**src/rtl/adder_pkg.sv**
```systemverilog
// Shared definitions for the pipelined adder datapath.
//   add_mode_t : arithmetic mode encoding carried on the i_mode port
//   op_ctrl_t  : per-operation control derived from the mode
//   mode_ctrl  : gives the B-operand inversion flag and the carry-in for a mode
package adder_pkg;

    typedef enum logic [1:0] {
        MODE_ADD  = 2'b00,
        MODE_ADDC = 2'b01,
        MODE_SUB  = 2'b10,
        MODE_SUBB = 2'b11
    } add_mode_t;

    typedef struct packed {
        logic invert_b;  // B' = ~B when set, B otherwise
        logic cin;       // carry into the least significant segment
    } op_ctrl_t;

    // Subtraction is A + ~B + 1. For SUBB an incoming borrow (c_in = 1) removes the +1.
    function automatic op_ctrl_t mode_ctrl(input add_mode_t mode, input logic c_in);
        op_ctrl_t ctrl;
        ctrl = '0;
        case (mode)
            MODE_ADD:  begin ctrl.invert_b = 1'b0; ctrl.cin = 1'b0;  end
            MODE_ADDC: begin ctrl.invert_b = 1'b0; ctrl.cin = c_in;  end
            MODE_SUB:  begin ctrl.invert_b = 1'b1; ctrl.cin = 1'b1;  end
            MODE_SUBB: begin ctrl.invert_b = 1'b1; ctrl.cin = ~c_in; end
        endcase
        return ctrl;
    endfunction

endpackage

```
**src/rtl/adder_segment.sv**
```systemverilog
// One SEG_W-bit slice of the carry-segmented adder.
//   i_clk, i_rst : clock, synchronous active-high reset
//   i_en         : shared pipeline advance enable
//   i_a, i_b     : segment operands (B already conditioned for the mode)
//   i_cin        : carry from the previous segment
//   o_sum        : registered segment sum
//   o_cout       : registered carry out of the segment
module adder_segment
    import adder_pkg::*;
#(
    parameter int SEG_W = 4
) (
    input  logic             i_clk,
    input  logic             i_rst,
    input  logic             i_en,
    input  logic [SEG_W-1:0] i_a,
    input  logic [SEG_W-1:0] i_b,
    input  logic             i_cin,
    output logic [SEG_W-1:0] o_sum,
    output logic             o_cout
);

    logic [SEG_W:0]   w_total;
    logic [SEG_W-1:0] r_sum;
    logic             r_cout;

    assign w_total = {1'b0, i_a} + {1'b0, i_b} + {{SEG_W{1'b0}}, i_cin};

    always_ff @(posedge i_clk) begin
        if (i_rst) begin
            r_sum  <= '0;
            r_cout <= 1'b0;
        end else if (i_en) begin
            r_sum  <= w_total[SEG_W-1:0];
            r_cout <= w_total[SEG_W];
        end
    end

    assign o_sum  = r_sum;
    assign o_cout = r_cout;

endmodule

```
**src/rtl/pipelined_adder.sv**
```systemverilog
// Carry-segmented pipelined add/subtract with valid/ready handshake on both sides.
//   i_clk, i_rst             : clock, synchronous active-high reset
//   i_in_valid / o_in_ready  : operand handshake (o_in_ready = pipeline advance)
//   i_a, i_b, i_c_in, i_mode : operands, carry/borrow in, mode (ADD/ADDC/SUB/SUBB)
//   o_out_valid / i_out_ready: result handshake
//   o_sum, o_c_out           : result and carry out (1 = no borrow for subtraction)
//   o_overflow               : two's-complement signed overflow
// Latency is NSEG+1 cycles: input register, NSEG segment stages, output register.
module pipelined_adder
    import adder_pkg::*;
#(
    parameter int WIDTH = 16,
    parameter int SEG_W = 4
) (
    input  logic             i_clk,
    input  logic             i_rst,
    input  logic             i_in_valid,
    output logic             o_in_ready,
    input  logic [WIDTH-1:0] i_a,
    input  logic [WIDTH-1:0] i_b,
    input  logic             i_c_in,
    input  logic [1:0]       i_mode,
    output logic             o_out_valid,
    input  logic             i_out_ready,
    output logic [WIDTH-1:0] o_sum,
    output logic             o_c_out,
    output logic             o_overflow
);

    localparam int NSEG = WIDTH / SEG_W;

    logic             w_advance;
    logic             w_accept;
    op_ctrl_t         w_ctrl;
    logic [WIDTH-1:0] w_b_eff;
    logic             w_ovf_next;

    logic [WIDTH-1:0] r_a0;
    logic [WIDTH-1:0] r_b0;
    logic             r_cin0;
    logic [NSEG:0]    r_valid;
    logic             r_a_msb;
    logic             r_b_msb;
    logic [WIDTH-1:0] r_sum;
    logic             r_c_out;
    logic             r_ovf;
    logic             r_out_valid;

    // Single global stall: every stage moves only when the output slot is free or being taken.
    assign w_advance = !r_out_valid || i_out_ready;
    assign w_accept  = i_in_valid && w_advance;
    assign w_ctrl    = mode_ctrl(add_mode_t'(i_mode), i_c_in);
    assign w_b_eff   = w_ctrl.invert_b ? ~i_b : i_b;

    always_ff @(posedge i_clk) begin
        if (i_rst) begin
            r_a0   <= '0;
            r_b0   <= '0;
            r_cin0 <= 1'b0;
        end else if (w_accept) begin
            r_a0   <= i_a;
            r_b0   <= w_b_eff;
            r_cin0 <= w_ctrl.cin;
        end
    end

    always_ff @(posedge i_clk) begin
        if (i_rst) begin
            r_valid <= '0;
        end else if (w_advance) begin
            r_valid <= {r_valid[NSEG-1:0], i_in_valid};
        end
    end

    // Stage k adds segment k-1. w_a_rem/w_b_rem hold only the operand bits not yet
    // consumed (bit 0 = LSB of segment k-1); w_sum holds the k completed segments.
    for (genvar k = 1; k <= NSEG; k++) begin : g_stage
        logic [WIDTH-(k-1)*SEG_W-1:0] w_a_rem;
        logic [WIDTH-(k-1)*SEG_W-1:0] w_b_rem;
        logic                         w_cin;
        logic [SEG_W-1:0]             w_seg_sum;
        logic                         w_cout;
        logic [k*SEG_W-1:0]           w_sum;

        if (k == 1) begin : g_first
            assign w_a_rem = r_a0;
            assign w_b_rem = r_b0;
            assign w_cin   = r_cin0;
            assign w_sum   = w_seg_sum;
        end else begin : g_skew
            logic [WIDTH-(k-1)*SEG_W-1:0] r_a_rem;
            logic [WIDTH-(k-1)*SEG_W-1:0] r_b_rem;
            logic [(k-1)*SEG_W-1:0]       r_sum_lo;

            always_ff @(posedge i_clk) begin
                if (i_rst) begin
                    r_a_rem  <= '0;
                    r_b_rem  <= '0;
                    r_sum_lo <= '0;
                end else if (w_advance) begin
                    r_a_rem  <= g_stage[k-1].w_a_rem[WIDTH-(k-2)*SEG_W-1:SEG_W];
                    r_b_rem  <= g_stage[k-1].w_b_rem[WIDTH-(k-2)*SEG_W-1:SEG_W];
                    r_sum_lo <= g_stage[k-1].w_sum;
                end
            end

            assign w_a_rem = r_a_rem;
            assign w_b_rem = r_b_rem;
            assign w_cin   = g_stage[k-1].w_cout;
            assign w_sum   = {w_seg_sum, r_sum_lo};
        end

        adder_segment #(.SEG_W(SEG_W)) u_seg (
            .i_clk  (i_clk),
            .i_rst  (i_rst),
            .i_en   (w_advance),
            .i_a    (w_a_rem[SEG_W-1:0]),
            .i_b    (w_b_rem[SEG_W-1:0]),
            .i_cin  (w_cin),
            .o_sum  (w_seg_sum),
            .o_cout (w_cout)
        );
    end

    // Operand sign bits enter the last segment; keep them aligned with its registered sum.
    always_ff @(posedge i_clk) begin
        if (i_rst) begin
            r_a_msb <= 1'b0;
            r_b_msb <= 1'b0;
        end else if (w_advance) begin
            r_a_msb <= g_stage[NSEG].w_a_rem[SEG_W-1];
            r_b_msb <= g_stage[NSEG].w_b_rem[SEG_W-1];
        end
    end

    assign w_ovf_next = (r_a_msb == r_b_msb) && (g_stage[NSEG].w_sum[WIDTH-1] != r_a_msb);

    always_ff @(posedge i_clk) begin
        if (i_rst) begin
            r_out_valid <= 1'b0;
            r_sum       <= '0;
            r_c_out     <= 1'b0;
            r_ovf       <= 1'b0;
        end else if (w_advance) begin
            r_out_valid <= r_valid[NSEG];
            r_sum       <= g_stage[NSEG].w_sum;
            r_c_out     <= g_stage[NSEG].w_cout;
            r_ovf       <= w_ovf_next;
        end
    end

    assign o_in_ready  = w_advance;
    assign o_out_valid = r_out_valid;
    assign o_sum       = r_sum;
    assign o_c_out     = r_c_out;
    assign o_overflow  = r_ovf;

endmodule

```
**config.mk**
```make
export PLATFORM = ihp-sg13g2
export DESIGN_NAME = pipelined_adder
export DESIGN_NICKNAME = d
export VERILOG_FILES = /design/src/rtl/adder_pkg.sv /design/src/rtl/adder_segment.sv /design/src/rtl/pipelined_adder.sv
export SDC_FILE = /design/constraint.sdc
export NUM_CORES = 1
export LEC_CHECK = 0
export BUFFER_PORTS_ARGS = -buffer_cell sg13g2_buf_2
export CAP_MARGIN = 20
export CORE_UTILIZATION = 60
export CTS_CLUSTER_SIZE = 7
export DETAILED_ROUTE_END_ITERATION = 6
export PLACE_DENSITY_LB_ADDON = 0.05
export SETUP_SLACK_MARGIN = 0.2
export SYNTH_ARGS = -nofsm -noshare
export SYNTH_HDL_FRONTEND = slang
export SYNTH_HIERARCHICAL = 1
export SYNTH_SLANG_ARGS = --single-unit
export TNS_END_PERCENT = 50
```
**constraint.sdc**
```tcl
create_clock -name i_clk -period 1.3 [get_ports i_clk]
set_input_delay 0.26 -clock i_clk [delete_from_list [all_inputs] [get_ports i_clk]]
set_output_delay 0.26 -clock i_clk [all_outputs]
set_load 0.01 [all_outputs]
```
**ihp-sg13g2_excerpts/config.mk**
```make
# Excerpt of ihp-sg13g2/config.mk
# A value set with ?= is a default, which the design's own settings replace.
export DONT_USE_CELLS += \
sg13g2_lgcp_1 \
sg13g2_sighold \
sg13g2_slgcp_1 \
sg13g2_dfrbp_2
export CORE_MARGIN ?= 17.5
export PLACE_DENSITY ?= 0.65
export MIN_ROUTING_LAYER    ?= Metal2
export MAX_ROUTING_LAYER    ?= Metal5
```
**ihp-sg13g2_excerpts/tech.lef**
```lef
# Excerpt of ihp-sg13g2/lef/sg13g2_tech.lef
LAYER Metal2
  TYPE ROUTING ;
  DIRECTION VERTICAL ;
  PITCH 0.48 ;
  WIDTH 0.20 ;
END Metal2
LAYER Metal3
  TYPE ROUTING ;
  DIRECTION HORIZONTAL ;
  PITCH 0.42 ;
  WIDTH 0.20 ;
END Metal3
LAYER Metal4
  TYPE ROUTING ;
  DIRECTION VERTICAL ;
  PITCH 0.48 ;
  WIDTH 0.20 ;
END Metal4
LAYER Metal5
  TYPE ROUTING ;
  DIRECTION HORIZONTAL ;
  PITCH 0.42 ;
  WIDTH 0.20 ;
END Metal5
# Excerpt of ihp-sg13g2/lef/sg13g2_stdcell.lef
SITE CoreSite
  CLASS CORE ;
  SIZE 0.48 BY 3.78 ;
END CoreSite
```
**ihp-sg13g2_excerpts/setRC.tcl**
```tcl
# Excerpt of ihp-sg13g2/setRC.tcl
# Resistance in kohm and capacitance in pF, per um of wire. Final timing uses extracted values instead.
set_layer_rc -layer Metal2 -resistance 2.53519E-03 -capacitance 1.69121E-04
set_layer_rc -layer Metal3 -resistance 1.54329E-03 -capacitance 1.82832E-04
set_layer_rc -layer Metal4 -resistance 6.31424E-04 -capacitance 1.66454E-04
set_layer_rc -layer Metal5 -resistance 6.84051E-04 -capacitance 8.57431E-05
set_wire_rc -signal -resistance 2.07259E-03 -capacitance 1.73072E-04
set_wire_rc -clock -resistance 2.48603E-03 -capacitance 1.44812E-04
```
**ihp-sg13g2_excerpts/cells.lib**
```liberty
/* Excerpt of the cell library that the flow read, with its values unchanged. It holds, for a
   selection of cell families, the type with the most instances after synthesis of run 1. It also
   covers part of the worst setup path after synthesis of run 1. Delay tables are given for some
   arcs of that path, cut to the rows and columns near its slews and loads. Everything else is left
   out. */
/* ihp-sg13g2/lib/sg13g2_stdcell_typ_1p20V_25C.lib */
library (sg13g2_stdcell_typ_1p20V_25C) {
  delay_model : table_lookup;
  capacitive_load_unit (1,pf);
  leakage_power_unit : "1pW";
  time_unit : "1ns";
  voltage_unit : "1V";
  nom_temperature : 25;
  nom_voltage : 1.2;
  operating_conditions (sg13g2_stdcell_typ_1p20V_25C) {
    process : 1;
    temperature : 25;
    voltage : 1.2;
  }
  lu_table_template (TIMING_DELAY_7x7ds1) {
    variable_1 : input_net_transition;
    variable_2 : total_output_net_capacitance;
  }
  cell (sg13g2_a21oi_1) {
    area : 9.072;
    cell_leakage_power : 114.477;
    pin (Y) {
      direction : "output";
      function : "!((A1*A2)+B1)";
      max_capacitance : 0.3;
    }
    pin (A1) {
      direction : "input";
      capacitance : 0.00301392;
      rise_capacitance : 0.00298592;
      fall_capacitance : 0.00304192;
    }
    pin (A2) {
      direction : "input";
      capacitance : 0.00304949;
      rise_capacitance : 0.00309582;
      fall_capacitance : 0.00300316;
    }
    pin (B1) {
      direction : "input";
      capacitance : 0.00287829;
      rise_capacitance : 0.0029488;
      fall_capacitance : 0.00280779;
    }
  }
  cell (sg13g2_buf_2) {
    area : 9.072;
    pin (X) {
      direction : "output";
      function : "A";
      max_capacitance : 0.6;
      timing () {
        related_pin : "A";
        timing_sense : positive_unate;
        timing_type : combinational;
        cell_rise (TIMING_DELAY_7x7ds1) {
          index_1 ("0.0186, 0.0966, 0.174, 0.3294, 0.6408");
          index_2 ("0.001, 0.0468, 0.078, 0.1296");
          values ( \
            "0.0560683, 0.126202, 0.169967, 0.241918", \
            "0.0935084, 0.164723, 0.20844, 0.280341", \
            "0.117733, 0.190429, 0.234213, 0.306203", \
            "0.152792, 0.229717, 0.272788, 0.344359", \
            "0.200937, 0.287749, 0.330368, 0.401223" \
          );
        }
      }
    }
    pin (A) {
      direction : "input";
      capacitance : 0.00261926;
      rise_capacitance : 0.002663;
      fall_capacitance : 0.00257552;
    }
  }
  cell (sg13g2_buf_8) {
    area : 23.5872;
    pin (X) {
      direction : "output";
      function : "A";
      max_capacitance : 2.4;
      timing () {
        related_pin : "A";
        timing_sense : positive_unate;
        timing_type : combinational;
        cell_fall (TIMING_DELAY_7x7ds1) {
          index_1 ("0.0186, 0.0966, 0.174");
          index_2 ("0.001, 0.1872, 0.312");
          values ( \
            "0.0630408, 0.128584, 0.164302", \
            "0.100198, 0.166951, 0.202729", \
            "0.124937, 0.193854, 0.229647" \
          );
        }
      }
    }
    pin (A) {
      direction : "input";
      capacitance : 0.00856578;
      rise_capacitance : 0.00870885;
      fall_capacitance : 0.00842272;
    }
  }
  cell (sg13g2_dfrbpq_1) {
    area : 48.9888;
    cell_leakage_power : 510.516;
    pin (Q) {
      direction : "output";
      function : "IQ";
      max_capacitance : 0.3;
    }
    pin (CLK) {
      direction : "input";
      capacitance : 0.00276968;
      rise_capacitance : 0.00296935;
      fall_capacitance : 0.00253673;
    }
    pin (D) {
      direction : "input";
      capacitance : 0.00141962;
      rise_capacitance : 0.00140953;
      fall_capacitance : 0.00142972;
    }
    pin (RESET_B) {
      direction : "input";
      capacitance : 0.00508666;
      rise_capacitance : 0.00509659;
      fall_capacitance : 0.00507838;
    }
    ff (IQ,IQN) {
      clear : "RESET_B'";
      clocked_on : "CLK";
      next_state : "D";
    }
  }
  cell (sg13g2_inv_8) {
    area : 18.144;
    pin (Y) {
      direction : "output";
      function : "!(A)";
      max_capacitance : 2.4;
      timing () {
        related_pin : "A";
        timing_sense : negative_unate;
        timing_type : combinational;
        cell_rise (TIMING_DELAY_7x7ds1) {
          index_1 ("0.0186, 0.0966");
          index_2 ("0.001, 0.1872");
          values ( \
            "0.0163317, 0.0846279", \
            "0.0300496, 0.127015" \
          );
        }
      }
    }
    pin (A) {
      direction : "input";
      capacitance : 0.0224507;
      rise_capacitance : 0.0228521;
      fall_capacitance : 0.0220493;
    }
  }
  cell (sg13g2_nand2_1) {
    area : 7.2576;
    cell_leakage_power : 81.2456;
    pin (Y) {
      direction : "output";
      function : "!(A*B)";
      max_capacitance : 0.3;
    }
    pin (A) {
      direction : "input";
      capacitance : 0.00288593;
      rise_capacitance : 0.00292764;
      fall_capacitance : 0.00284422;
    }
    pin (B) {
      direction : "input";
      capacitance : 0.00297812;
      rise_capacitance : 0.00309603;
      fall_capacitance : 0.0028602;
    }
  }
  cell (sg13g2_nand3_1) {
    area : 9.072;
    pin (Y) {
      direction : "output";
      function : "!(A*B*C)";
      max_capacitance : 0.3;
      timing () {
        related_pin : "A";
        timing_sense : negative_unate;
        timing_type : combinational;
        cell_fall (TIMING_DELAY_7x7ds1) {
          index_1 ("0.0186, 0.0966");
          index_2 ("0.001, 0.0234");
          values ( \
            "0.0439296, 0.180243", \
            "0.0694206, 0.217081" \
          );
        }
      }
    }
    pin (A) {
      direction : "input";
      capacitance : 0.00287977;
      rise_capacitance : 0.00291574;
      fall_capacitance : 0.0028438;
    }
    pin (B) {
      direction : "input";
      capacitance : 0.00300949;
      rise_capacitance : 0.00311491;
      fall_capacitance : 0.00290407;
    }
    pin (C) {
      direction : "input";
      capacitance : 0.00297917;
      rise_capacitance : 0.00310025;
      fall_capacitance : 0.00285809;
    }
  }
  cell (sg13g2_nor2b_2) {
    area : 12.7008;
    pin (Y) {
      direction : "output";
      function : "!(A+!B_N)";
      max_capacitance : 0.6;
      timing () {
        related_pin : "A";
        timing_sense : negative_unate;
        timing_type : combinational;
        cell_fall (TIMING_DELAY_7x7ds1) {
          index_1 ("0.0186, 0.0966");
          index_2 ("0.001, 0.0468");
          values ( \
            "0.0200522, 0.0762119", \
            "0.0392955, 0.122412" \
          );
        }
      }
    }
    pin (A) {
      direction : "input";
      capacitance : 0.00567165;
      rise_capacitance : 0.00582798;
      fall_capacitance : 0.00551533;
    }
    pin (B_N) {
      direction : "input";
      capacitance : 0.00268047;
      rise_capacitance : 0.00272502;
      fall_capacitance : 0.00263592;
    }
  }
  cell (sg13g2_nor4_2) {
    area : 21.7728;
    pin (Y) {
      direction : "output";
      function : "!(A+B+C+D)";
      max_capacitance : 0.6;
      timing () {
        related_pin : "D";
        timing_sense : negative_unate;
        timing_type : combinational;
        cell_fall (TIMING_DELAY_7x7ds1) {
          index_1 ("0.0966, 0.174");
          index_2 ("0.001, 0.0468, 0.078");
          values ( \
            "0.047281, 0.122949, 0.160202", \
            "0.0596324, 0.158041, 0.201597" \
          );
        }
      }
    }
    pin (A) {
      direction : "input";
      capacitance : 0.00575888;
      rise_capacitance : 0.00569235;
      fall_capacitance : 0.0058254;
    }
    pin (B) {
      direction : "input";
      capacitance : 0.00571716;
      rise_capacitance : 0.00569981;
      fall_capacitance : 0.0057345;
    }
    pin (C) {
      direction : "input";
      capacitance : 0.00567206;
      rise_capacitance : 0.00570015;
      fall_capacitance : 0.00564397;
    }
    pin (D) {
      direction : "input";
      capacitance : 0.00553397;
      rise_capacitance : 0.00571868;
      fall_capacitance : 0.00534926;
    }
  }
  cell (sg13g2_o21ai_1) {
    area : 9.072;
    pin (Y) {
      direction : "output";
      function : "!((A1+A2)*B1)";
      max_capacitance : 0.3;
      timing () {
        related_pin : "A2";
        timing_sense : negative_unate;
        timing_type : combinational;
        cell_rise (TIMING_DELAY_7x7ds1) {
          index_1 ("0.0186, 0.0966");
          index_2 ("0.001, 0.0234, 0.039");
          values ( \
            "0.0584838, 0.216364, 0.323736", \
            "0.0878974, 0.251992, 0.359716" \
          );
        }
      }
    }
    pin (A1) {
      direction : "input";
      capacitance : 0.00337155;
      rise_capacitance : 0.00346418;
      fall_capacitance : 0.00327892;
    }
    pin (A2) {
      direction : "input";
      capacitance : 0.0033406;
      rise_capacitance : 0.00352754;
      fall_capacitance : 0.00315366;
    }
    pin (B1) {
      direction : "input";
      capacitance : 0.00320963;
      rise_capacitance : 0.00329962;
      fall_capacitance : 0.00311964;
    }
  }
}
```
# --- After elaboration in Yosys (flattened, before gate mapping) ---
# Cells that the tools add are included.
classes:
  n_addsub: 8
  n_eq_ne: 5
  n_mux: 2
  bitwise: 2
  reduce_logical: 5
ops:
  columns: ["op", "n"]
  rows:
  - ["4-bit by 4-bit adder with 5-bit output", 4]
  - ["5-bit by 1-bit adder with 5-bit output", 4]
  - ["16-bit two-way mux", 1]
  - ["16-bit NOT", 1]
  - ["2-bit case mux with 4 select lines", 1]
  - ["2-bit equality test (second input constant)", 2]
  - ["2-bit by 1-bit equality test with 1-bit output (second input constant)", 1]
  - ["1-bit logical AND", 2]
  - ["2-bit logical NOT", 1]
  - ["1-bit equality test", 1]
  - ["1-bit logical NOT", 1]
  - ["1-bit logical OR", 1]
  - ["1-bit inequality test", 1]
  - ["1-bit NOT", 1]
totals:
  register_bits: 151
  inputBits: 39
  out_inout_bits: 20
  elab_cells: 49

# --- Longest topological paths before layout ---
# Gate-level depths: netlist of run 1.
logic_depth:
  depth_word: 3
  mapped_depth: 8
  depth_no_buf: 6

# --- Hierarchy ---
# The synthesis of run 1 kept the hierarchy.
by_module_without_submodules:
  columns: ["module", "n_inst", "cells_each", "area_each_um2", "seq_area_each_um2"]
  rows:
  - ["pipelined_adder", 1, 593, 10699.5, 6417.5]
  - ["adder_segment", 4, 57, 763.8, 244.9]

# --- Worst setup path before layout of run 1 ---
# Ideal clock, no wire load.
synth_timing:
  kind: "input to register"
  start: "input port i_out_ready"
  end: "register g_stage[4].u_seg.r_sum[3]"
  setup_time_ns: 0.129
  t_arrival_ns: 1.019
  required_ns: 1.171
  setup_slack_ns: 0.152
  path_stages: 8
  path_cell_list: "nor2b_2 -> buf_8 -> inv_8 -> buf_2 -> buf_2 -> nand3_1 -> o21ai_1 -> nor4_2"
synth_via:
  elab_chain_cells: 1
synth_rtl:
  columns: ["element", "line_no", "rtl"]
  rows:
  - ["start: declaration", "pipelined_adder.sv:24", "input logic i_out_ready,"]
  - ["1-bit logical OR", "pipelined_adder.sv:50", "assign w_advance = !r_out_valid || i_out_ready;"]
  - ["net o_in_ready", "pipelined_adder.sv:18", "output logic o_in_ready,"]
  - ["end signal: assignment", "adder_segment.sv:34", "r_sum <= w_total[SEG_W-1:0];"]
  - ["end: declaration", "adder_segment.sv:24", "logic [SEG_W-1:0] r_sum;"]
# The timed path passes the listed nets, and every way through them passes these cells.
# A chain may end at the register's enable or synchronous reset.

# --- Final worst setup path of run 1 ---
layout_timing:
  start: "register r_out_valid, in the netlist o_out_valid"
  end: "output port o_in_ready"
layout_via:
  elab_chain_cells: 2
layout_rtl:
  columns: ["element", "line_no", "rtl"]
  rows:
  - ["start: declaration", "pipelined_adder.sv:47", "logic r_out_valid;"]
  - ["start signal: assignment", "pipelined_adder.sv:145", "r_out_valid <= r_valid[NSEG];"]
  - ["1-bit logical NOT", "pipelined_adder.sv:50", null]
  - ["1-bit logical OR", "pipelined_adder.sv:50", null]
  - ["end: declaration", "pipelined_adder.sv:18", null]
# Every way passes these cells.

# --- The excerpt's cells in the synthesized netlist of run 1 ---
synth_cell_usage:
  columns: ["cell", "n", "total_area_um2"]
  rows:
  - ["nand2_1", 220, 1596.7]
  - ["dfrbpq_1", 151, 7397.3]
  - ["a21oi_1", 118, 1070.5]
  - ["buf_2", 26, 235.9]
  - ["nand3_1", 20, 181.4]
  - ["o21ai_1", 17, 154.2]
  - ["buf_8", 7, 165.1]
  - ["nor4_2", 4, 87.1]
  - ["inv_8", 1, 18.1]
  - ["nor2b_2", 1, 12.7]
  - ["other types (23)", 256, 2835.8]
  - ["total", 821, 13754.8]

# --- Slew, load and delay along the worst setup path after synthesis of run 1 ---
# Ideal clock, no wire load.
synth_path_start:
  kind: "input to register"
  port_arrival_ns: 0.2600
synth_path_arcs:
  columns: ["cell", "pins", "edges", "input_transition_ns", "fanout", "load_pF", "arc_delay_ns"]
  rows:
  - ["nor2b_2", "A -> Y", "rise -> fall", 0.0000, 1, 0.0084, 0.0235]
  - ["buf_8", "A -> X", "fall -> fall", 0.0316, 8, 0.0459, 0.0851]
  - ["inv_8", "A -> Y", "fall -> rise", 0.0330, 10, 0.0359, 0.0326]
  - ["buf_2", "A -> X", "rise -> rise", 0.0282, 34, 0.1044, 0.2116]
  - ["buf_2", "A -> X", "rise -> rise", 0.2205, 10, 0.0290, 0.1735]
  - ["nand3_1", "A -> Y", "rise -> fall", 0.0747, 1, 0.0032, 0.0761]
  - ["o21ai_1", "A2 -> Y", "fall -> rise", 0.0605, 1, 0.0057, 0.1082]
  - ["nor4_2", "D -> Y", "rise -> fall", 0.0987, 1, 0.0014, 0.0483]
synth_path_end:
  t_arrival_ns: 1.0190
  required_ns: 1.1714
  setup_slack_ns: 0.1524

==> results of run 1 <==
[final cells by class]
type,count,area [um^2],share of cell area [%]
Timing Repair Buffer,177,2120,11.8
Clock inverter,9,49.0,0.273
Multi-Input combinational cell,608,5740,31.9
Sequential cell,151,7400,41.2
Inverter,8,56.2,0.313
Tie cell,151,1100,6.10
Clock buffer,49,1500,8.38
[cells in the final DEF (no fill, tap or decap)]
cell        n
a21o_1      8
a21oi_1   112
a21oi_2    18
a22oi_1     4
and2_2      1
and3_1      5
buf_1      45
buf_16     18
buf_2      86
buf_4      13
buf_8      64
dfrbpq_1  151
inv_1      16
inv_8       1
nand2_1   213
nand2_2    24
nand2b_1   16
nand3_1    20
nand4_1     8
nor2_1     42
nor2_2     15
nor2b_1     7
nor2b_2     2
nor3_1     13
nor3_2     14
nor4_1      5
nor4_2      7
o21ai_1    17
or2_1      12
or3_1       4
tiehi     151
xnor2_1    16
xor2_1     25
[metrics by stage]
step / setup WS [ps] / total power, W / TNS (ps)
4_1_cts: 33.4 / 0.0124 / 0
3_3_place_gp: 116 / 0.00712 / 0
5_1_grt: -2.26 / 0.0128 / -2.26
3_5_place_dp: 76.3 / 0.00715 / 0
2_1_floorplan: 234 / 0.00700 / 0
6_report: 64.8 / 0.0124 / 0
[where the power goes]
group	internal (W)	switching (W)	total (W)
registers	0.00650	0.0000883	0.00659
clock network	0.00366	0.00159	0.00526
logic	0.000257	0.000318	0.000575
[flip-flops by register name (all words and copies together) (netlist names)]
name                     cells
g_stage.w_a_rem             16
r_a_msb                      1
g_stage.u_seg/o_cout         4
r_b_msb                      1
g_stage.w_b_rem             16
g_stage.g_skew.r_a_rem      24
o_overflow                   1
g_stage.g_skew.r_sum_lo     24
g_stage.g_skew.r_b_rem      24
g_stage.u_seg/o_sum         16
o_c_out                      1
o_sum                       16
r_valid                      5
g_stage.w_cin                1
o_out_valid                  1
[kinds of logic after synthesis]
| logic type | after synthesis | share of synthesized area, % |
|---|---|---|
| AO/OA/AOI/OAI | 159 | 11.2 |
| XOR/XNOR | 41 | 4.33 |
| buffers and inverters | 57 | 5.05 |
| flip-flops | 151 | 53.8 |
| other | 5 | 0.264 |
| AND/OR/NAND/NOR | 408 | 25.4 |
[metal layers]
layer | track usage, % | wire, um | vias up | share of wire [%]
Metal2 | 25.7 | 14000 | 2801 | 58
Metal1 | - | - | 3351 | -
Metal5 | 0 | 9 | - | 0.037
Metal4 | 0.232 | 813 | 2 | 3.4
Metal3 | 13.3 | 9340 | 136 | 39
[worst min path at each step]
stage                                     to                 startpoint  slack [ps]  depth (start not counted)
3_5_place_dp   g_stage[3].g_skew.r_sum_lo[4]  g_stage[2].u_seg/o_sum[0]         280                          2
6_report              g_stage[1].w_a_rem[12]                    i_a[12]          60                          3
5_1_grt               g_stage[1].w_a_rem[10]                    i_a[10]          30                          3
4_1_cts               g_stage[1].w_a_rem[10]                    i_a[10]          40                          3
3_3_place_gp                        o_sum[5]                   o_sum[5]         280                          2
2_1_floorplan                    o_out_valid                 r_valid[4]         270                          2
[worst min-delay path, stage by stage]
cell,delay [ps]
buf_2,60
nand2_2,30
a21oi_2,40
[timing repair]
action                                  4_1_cts  5_1_grt
pin swaps                                     0       16
setup buffers                                 5       11
endpoints found under the setup margin       32      122
resized for setup                            16      110
hold buffers                                  0        0
==> impl_metrics.ini, run 1 <==
[die]
die_w_um = 186
nWellTaps = 0
io_pins = 59
die_y_um = 186
initial_core_util_pct = 61.9
core_area_um2 = 22200
num_rows = 39
die_area_um2 = 34700

[clock_network]
htree_levels = 5
cts_buffers = 49
clock-sinks = 151
clock_path_buffers = 3
cts_tree = built
insertion_delay_ps = 370
clk_pin_slew_ps = 20
cts_root_buf = buf_8

[placement]
dp.cells = 1079
io_buffer_count = 58
detailed_place_hpwl_mm = 17.7
placed_area_um2 = 15600
gp_congestion = 0.505

[synthesis]
yosysMostFrequentCell = nand2_1
ys_seq_elements = 151
ys_seq_area_share_pct = 53.8
syn_area_um2 = 13800
synth_flop_cell = dfrbpq_1
syn_avg_cell_area_um2 = 16.8
synth_area_leaders = dfrbpq_1 54%, nand2_1 12%, a21oi_1 7.8%, xor2_1 2.6%, nor2_1 2.3%
synth_commonest_cells = 220 x nand2_1, 151 x dfrbpq_1, 118 x a21oi_1, 44 x nor2_1, 26 x buf_2
ys_warn_count = 7
syn_inst = 821
synth_top_area_share_pct = 53.8
synth_top_area_cell = dfrbpq_1
synth_cell_types = 33

[run_status]
status = complete, but fails checks
failed_checks = fanout limit

[sta]
tightest_slew_ps = 275
fin_crit_ps = 1240
rsz0062_at_grt = true
hold_violations = 0
fin_crit_sh_pct = 95.0
drv_fanout = 1
holdWs_ps = 59.7
finClkSkew_ps = 5.54
drv_slew = 0
max_slew_margin_pct = 89.1
finalSetupViolations = 0
max_freq_mhz = 810

[worst_setup_path]
crit_fanout = 2
crit-reg2reg-launch = o_out_valid
worstSetupEndpoint = o_in_ready
critPathLaunchType = flip-flop
reg2reg_to = g_stage[1].w_cin
end_kind = output port
worstSetupStartpoint = o_out_valid
arrival_ps = 980
reg2reg_setup_slack_ps = 90
path_delay_family = buffers and inverters
max_stage_delay_ps = 180
path_common_cell = buf_16
path_class = reg2out
ff2ff_path_depth = 10
cp_data_required_time_ps = 1040
cpMaxStageDelayCell = dfrbpq_1
crit_cells = 5
crit_buf_inv = 4
worstPathCellList = nor2b_2, inv_8, buf_16, buf_16, buf_8

[grt]
antenna_found_initial = 0
grt-ovfl-total = 0
grt_pass1_vias = 6319
grt_max_degree = 17
grtUsageTotal_pct = 9.47
grt_pass1_wl_mm = 38.8

[detailed_routing]
postRouteAntennaNets = 0
dr.pass1.iters = 4
wirelength_mm = 24.2
wl_per_cell_um = 21.0
first_iter_violations = 376
vias = 6290
via_per_inst = 5.46
drc = 0

[final_layout]
final_cell_count_no_fill = 1153
fill_cells = 858
final_cell_area_um2 = 18000
drive_gt1_share_pct = 22.8
insertedDiodeCount = 0
nets = 1185
syn_to_final_growth_pct = 30.5
final_util_pct = 80.8

[power_and_ir_drop]
power.leakage_nw = 405
p_per_area_nw_per_um2 = 692
irDropWorstVdd_uv = 9500

[run]
cap_violations = 0

[min_path]
worstHoldPathType = in2reg
Power figures use the tool's default switching activity.
==> run 2, diff against run 1 <==
Settings changed: RECOVER_POWER set to 25.
==> impl_metrics.ini, run 2 (synthesis results as in run 1) <==
[final_layout]
reg_top3 = g_stage.g_skew.r_a_rem (24), g_stage.g_skew.r_b_rem (24), g_stage.g_skew.r_sum_lo (24)
final_util_pct = 80.3
syn_to_final_growth_pct = 29.8
fill_cells = 882
final_common_cell = nand2_1
drive_gt1_share_pct = 20.4
final_cell_area_um2 = 17900
final_cell_mix = 213 x nand2_1, 151 x dfrbpq_1, 151 x tiehi
nets = 1185
seqCellArea_um2 = 7400
insertedDiodeCount = 0
multi_input_area_um2 = 5740

[sta]
max_slew_margin_pct = 89.5
fin_crit_ps = 1240
tightest_slew_ps = 264
rsz0062_at_grt = true
finClkSkew_ps = 6.24
drv_slew = 0
hold_violations = 0
layout_setup_ws_ps = 62.3
fin_crit_sh_pct = 95.2
max_freq_mhz = 808
drv_fanout = 1
holdWs_ps = 58.9
finalSetupViolations = 0

[detailed_routing]
vias = 6319
wl_metal2_mm = 13.9
wl_per_cell_um = 21.0
drc = 0
first_iter_violations = 378
postRouteAntennaNets = 0
via_per_inst = 5.48
dr.pass1.iters = 5
metal4WireLength_um = 898
wl_metal3_mm = 9.37
wirelength_mm = 24.2

[grt]
antenna_found_initial = 0
grt_pass1_vias = 6319
grtUsageTotal_pct = 9.47
grt_pass1_wl_mm = 38.8
grt_max_degree = 17
grt-ovfl-total = 0

[min_path]
hold_path.startpoint = i_a[12]
min_to = g_stage[1].w_a_rem[12]
hold_path_depth = 3
worstHoldPathType = in2reg

[worst_setup_path]
worstSetupStartpoint = o_out_valid
critPathLaunchType = flip-flop
crit-reg2reg-launch = o_out_valid
reg2reg_to = g_stage[4].g_skew.r_b_rem[0]
ff2ff_path_depth = 7
reg2reg_setup_slack_ps = 70
crit_fanout = 2
end_kind = output port
path_class = reg2out
arrival_ps = 980
cp_data_required_time_ps = 1040

[power_and_ir_drop]
power_w = 0.0124
p_per_area_nw_per_um2 = 696
irDropWorstVdd_uv = 9550
power.leakage_nw = 406

[clock_network]
cts_buffers = 49
clock_path_buffers = 3
insertion_delay_ps = 370
clk_pin_slew_ps = 20
htree_levels = 5
cts_root_buf = buf_8
clock-sinks = 151
cts_tree = built

[die]
die_y_um = 186
num_rows = 39
io_pins = 59
die_area_um2 = 34700
nWellTaps = 0
core_area_um2 = 22200
initial_core_util_pct = 61.9
die_w_um = 186

[placement]
detailed_place_hpwl_mm = 17.7
io_buffer_count = 58
placed_area_um2 = 15600
place_ws_ps = 76.3
gp_congestion = 0.505

[run]
cap_violations = 0

[run_status]
failed_checks = fanout limit
status = complete, but fails checks
run 2: per-layer routing:
layer / track usage, % / vias up / part of all wire (%)
Metal5: 0 / - / 0.037
Metal2: 25.7 / 2801 / 57
Metal3: 13.3 / 161 / 39
Metal4: 0.232 / 2 / 3.7
Metal1: - / 3355 / -
run 2: critical path, stage by stage, from the launching register on:
cell	delay [ps]
dfrbpq_1	180
nor2b_2	170
inv_8	50
buf_16	80
buf_16	70
buf_8	70
run 2: worst max-delay path by stage:
stage	endpoint	slack [ps]	cells after the start
floorplan	g_stage[4].u_seg/o_sum[3]	230	8
global placement	g_stage[2].g_skew.r_b_rem[3]	120	7
detailed placement	g_stage[4].g_skew.r_sum_lo[0]	80	7
CTS	o_in_ready	30	5
global route	g_stage[4].g_skew.r_b_rem[0]	-10	7
finish	o_in_ready	60	5
run 2: area by class of cell:
class	instances	area share [%]
clock buffer	49	8.43
multi-input combinational	608	32.1
timing repair buffer	177	11.3
tie	151	6.14
inverter	8	0.315
sequential	151	41.4
clock inverter	9	0.274
run 2: report_power, final:
group          internal, W  switching, W  total [W]
combinational     0.000255      0.000318   0.000573
clock              0.00367       0.00160    0.00526
sequential         0.00650     0.0000883    0.00659
total               0.0104       0.00200     0.0124
run 2: per-stage QoR:
stage | instances | setup TNS [ps]
2_1_floorplan | 967 | 0
3_3_place_gp | 1078 | 0
3_5_place_dp | 1079 | 0
4_1_cts | 1142 | 0
5_1_grt | 1153 | -18.2
6_report | 1153 | 0
run 2: repair_timing:
| item | 4_1_cts | 5_1_grt |
|---|---|---|
| resized for setup | 16 | 110 |
| setup endpoints to repair | 32 | 122 |
| cloned | 0 | 0 |
| hold buffers | 0 | 0 |
| pin swaps | 0 | 16 |
| setup buffers | 5 | 11 |
==> run 3, diff against run 2 <==
Settings changed: PLACE_DENSITY set to 0.84, PLACE_DENSITY_LB_ADDON 0.05 to unset.
Clock period 1.3 ns to 1.41 ns, I/O delays scaled along.
==> impl_metrics.ini, run 3 (synthesis results as in run 1) <==
[final_layout]
seqCellArea_um2 = 7400
drive_gt1_share_pct = 15.8
syn_to_final_growth_pct = 25.4
multi_input_area_um2 = 5610
final_util_pct = 77.6
final_cell_mix = 221 x nand2_1, 151 x dfrbpq_1, 151 x tiehi
reg_top3 = g_stage.g_skew.r_a_rem (24), g_stage.g_skew.r_b_rem (24), g_stage.g_skew.r_sum_lo (24)
nets = 1169
final_cell_count_no_fill = 1137
final_common_cell = nand2_1
fill_cells = 918
insertedDiodeCount = 0

[sta]
finClkSkew_ps = 5.26
fin_crit_ps = 1260
hold_violations = 0
max_freq_mhz = 796
max_slew_margin_pct = 90.8
tightest_slew_ps = 232
drv_slew = 0
rsz0062_at_grt = true
drv_fanout = 1
finalSetupViolations = 0
fin_crit_sh_pct = 89.1
final.setup.tns_ps = 0

[detailed_routing]
postRouteAntennaNets = 0
wl_per_cell_um = 20.4
vias = 6221
wl_metal2_mm = 13.4
wl_metal3_mm = 9.08
via_per_inst = 5.47
metal4WireLength_um = 698
dr.pass1.iters = 5
drc = 0
wirelength_mm = 23.2
first_iter_violations = 326

[die]
num_rows = 39
io_pins = 59
initial_core_util_pct = 61.9
core_area_um2 = 22200
die_y_um = 186
die_area_um2 = 34700
die_w_um = 186
nWellTaps = 0

[min_path]
min_to = g_stage[1].w_a_rem[9]
hold_path_depth = 3
hold_path.startpoint = i_a[9]
worstHoldPathType = in2reg

[clock_network]
clk_pin_slew_ps = 20
insertion_delay_ps = 370
clock_path_buffers = 3
postCtsHoldBufs = 0
cts_buffers = 49
htree_levels = 5
cts_root_buf = buf_8
clock-sinks = 151
cts_tree = built

[placement]
io_buffer_count = 58
gp_congestion = 0.510
detailed_place_hpwl_mm = 16.3
dp.cells = 1069

[worst_setup_path]
crit-reg2reg-launch = o_out_valid
cp_data_required_time_ps = 1130
end_kind = output port
critPathLaunchType = flip-flop
reg2reg_setup_slack_ps = 160
ff2ff_path_depth = 8
crit_fanout = 2
arrival_ps = 970
reg2reg_to = g_stage[1].w_b_rem[9]
path_class = reg2out

[grt]
antenna_found_initial = 0
grt-ovfl-total = 0
grtUsageTotal_pct = 9.15
grt_pass1_wl_mm = 37.5
grt_max_degree = 17
grt_pass1_vias = 6212

[power_and_ir_drop]
p_sw_share_pct = 16.0
irDropWorstVdd_uv = 13100
power.internal_w = 0.00958
pwr-share-seq_pct = 53.3
net-switching-power_w = 0.00182
p_per_area_nw_per_um2 = 661
power.leakage_nw = 427
power_frac_clock_pct = 42.5
combPwrFrac_pct = 4.2

[run_status]
status = complete, but fails checks
failed_checks = fanout limit

[run]
cap_violations = 0
-- run 3: cell type report --
cell class	count	area share (%)
repair buffers	161	8.93
multi-input cells	608	32.5
tie cells	151	6.35
flip-flops and latches	151	42.9
inverters	8	0.326
clock inverters	9	0.284
clock buffers	49	8.72
-- run 3: worst max-delay path: stages, from the launching register on --
cell and delay [ps]:
dfrbpq_1 180, nor2b_2 170, inv_8 40, buf_16 70
buf_16 70, buf_16 70
-- run 3: through the flow --
step	area (um^2)	worst slack, ps	total power (W)	hold slack [ps]
CTS	17200	140	0.0114	63.2
floorplan	14800	240	0.00645	270
detailed placement	15500	149	0.00658	285
global placement	15500	158	0.00656	280
finish	17300	154	0.0114	77.6
global route	17300	63.3	0.0117	57.5
-- run 3: power by group through the flow --
stage / sequential (W) / combinational [W] / clock [W]
after global routing: 0.00609 / 0.000537 / 0.00510
after CTS: 0.00607 / 0.000467 / 0.00489
after floorplan: 0.00609 / 0.000356 / 0
after global placement: 0.00611 / 0.000448 / 0
final: 0.00607 / 0.000480 / 0.00485
after detailed placement: 0.00612 / 0.000458 / 0
-- run 3: repair_timing --
action,in CTS,in global routing
setup buffers,5,5
gates resized for setup,10,25
setup endpoints to repair,1,115
hold endpoints to repair,0,0
pin swaps,0,2
-- run 3: layer usage --
metal | share of wire (%) | global-route usage [%]
Metal4 | 3.0 | 0.0772
Metal3 | 39 | 12.9
Metal2 | 58 | 24.8
Metal5 | 0.091 | 0
-- run 3: worst max path at each step --
| stage | cells after the start | endpoint | startpoint |
|---|---|---|---|
| after floorplan | 8 | g_stage[4].u_seg/o_sum[3] | i_out_ready |
| after global placement | 7 | g_stage[2].g_skew.r_b_rem[5] | i_out_ready |
| after detailed placement | 8 | o_sum[9] | i_out_ready |
| after CTS | 5 | o_in_ready | o_out_valid |
| after global routing | 8 | g_stage[1].w_b_rem[9] | o_out_valid |
| final | 5 | o_in_ready | o_out_valid |
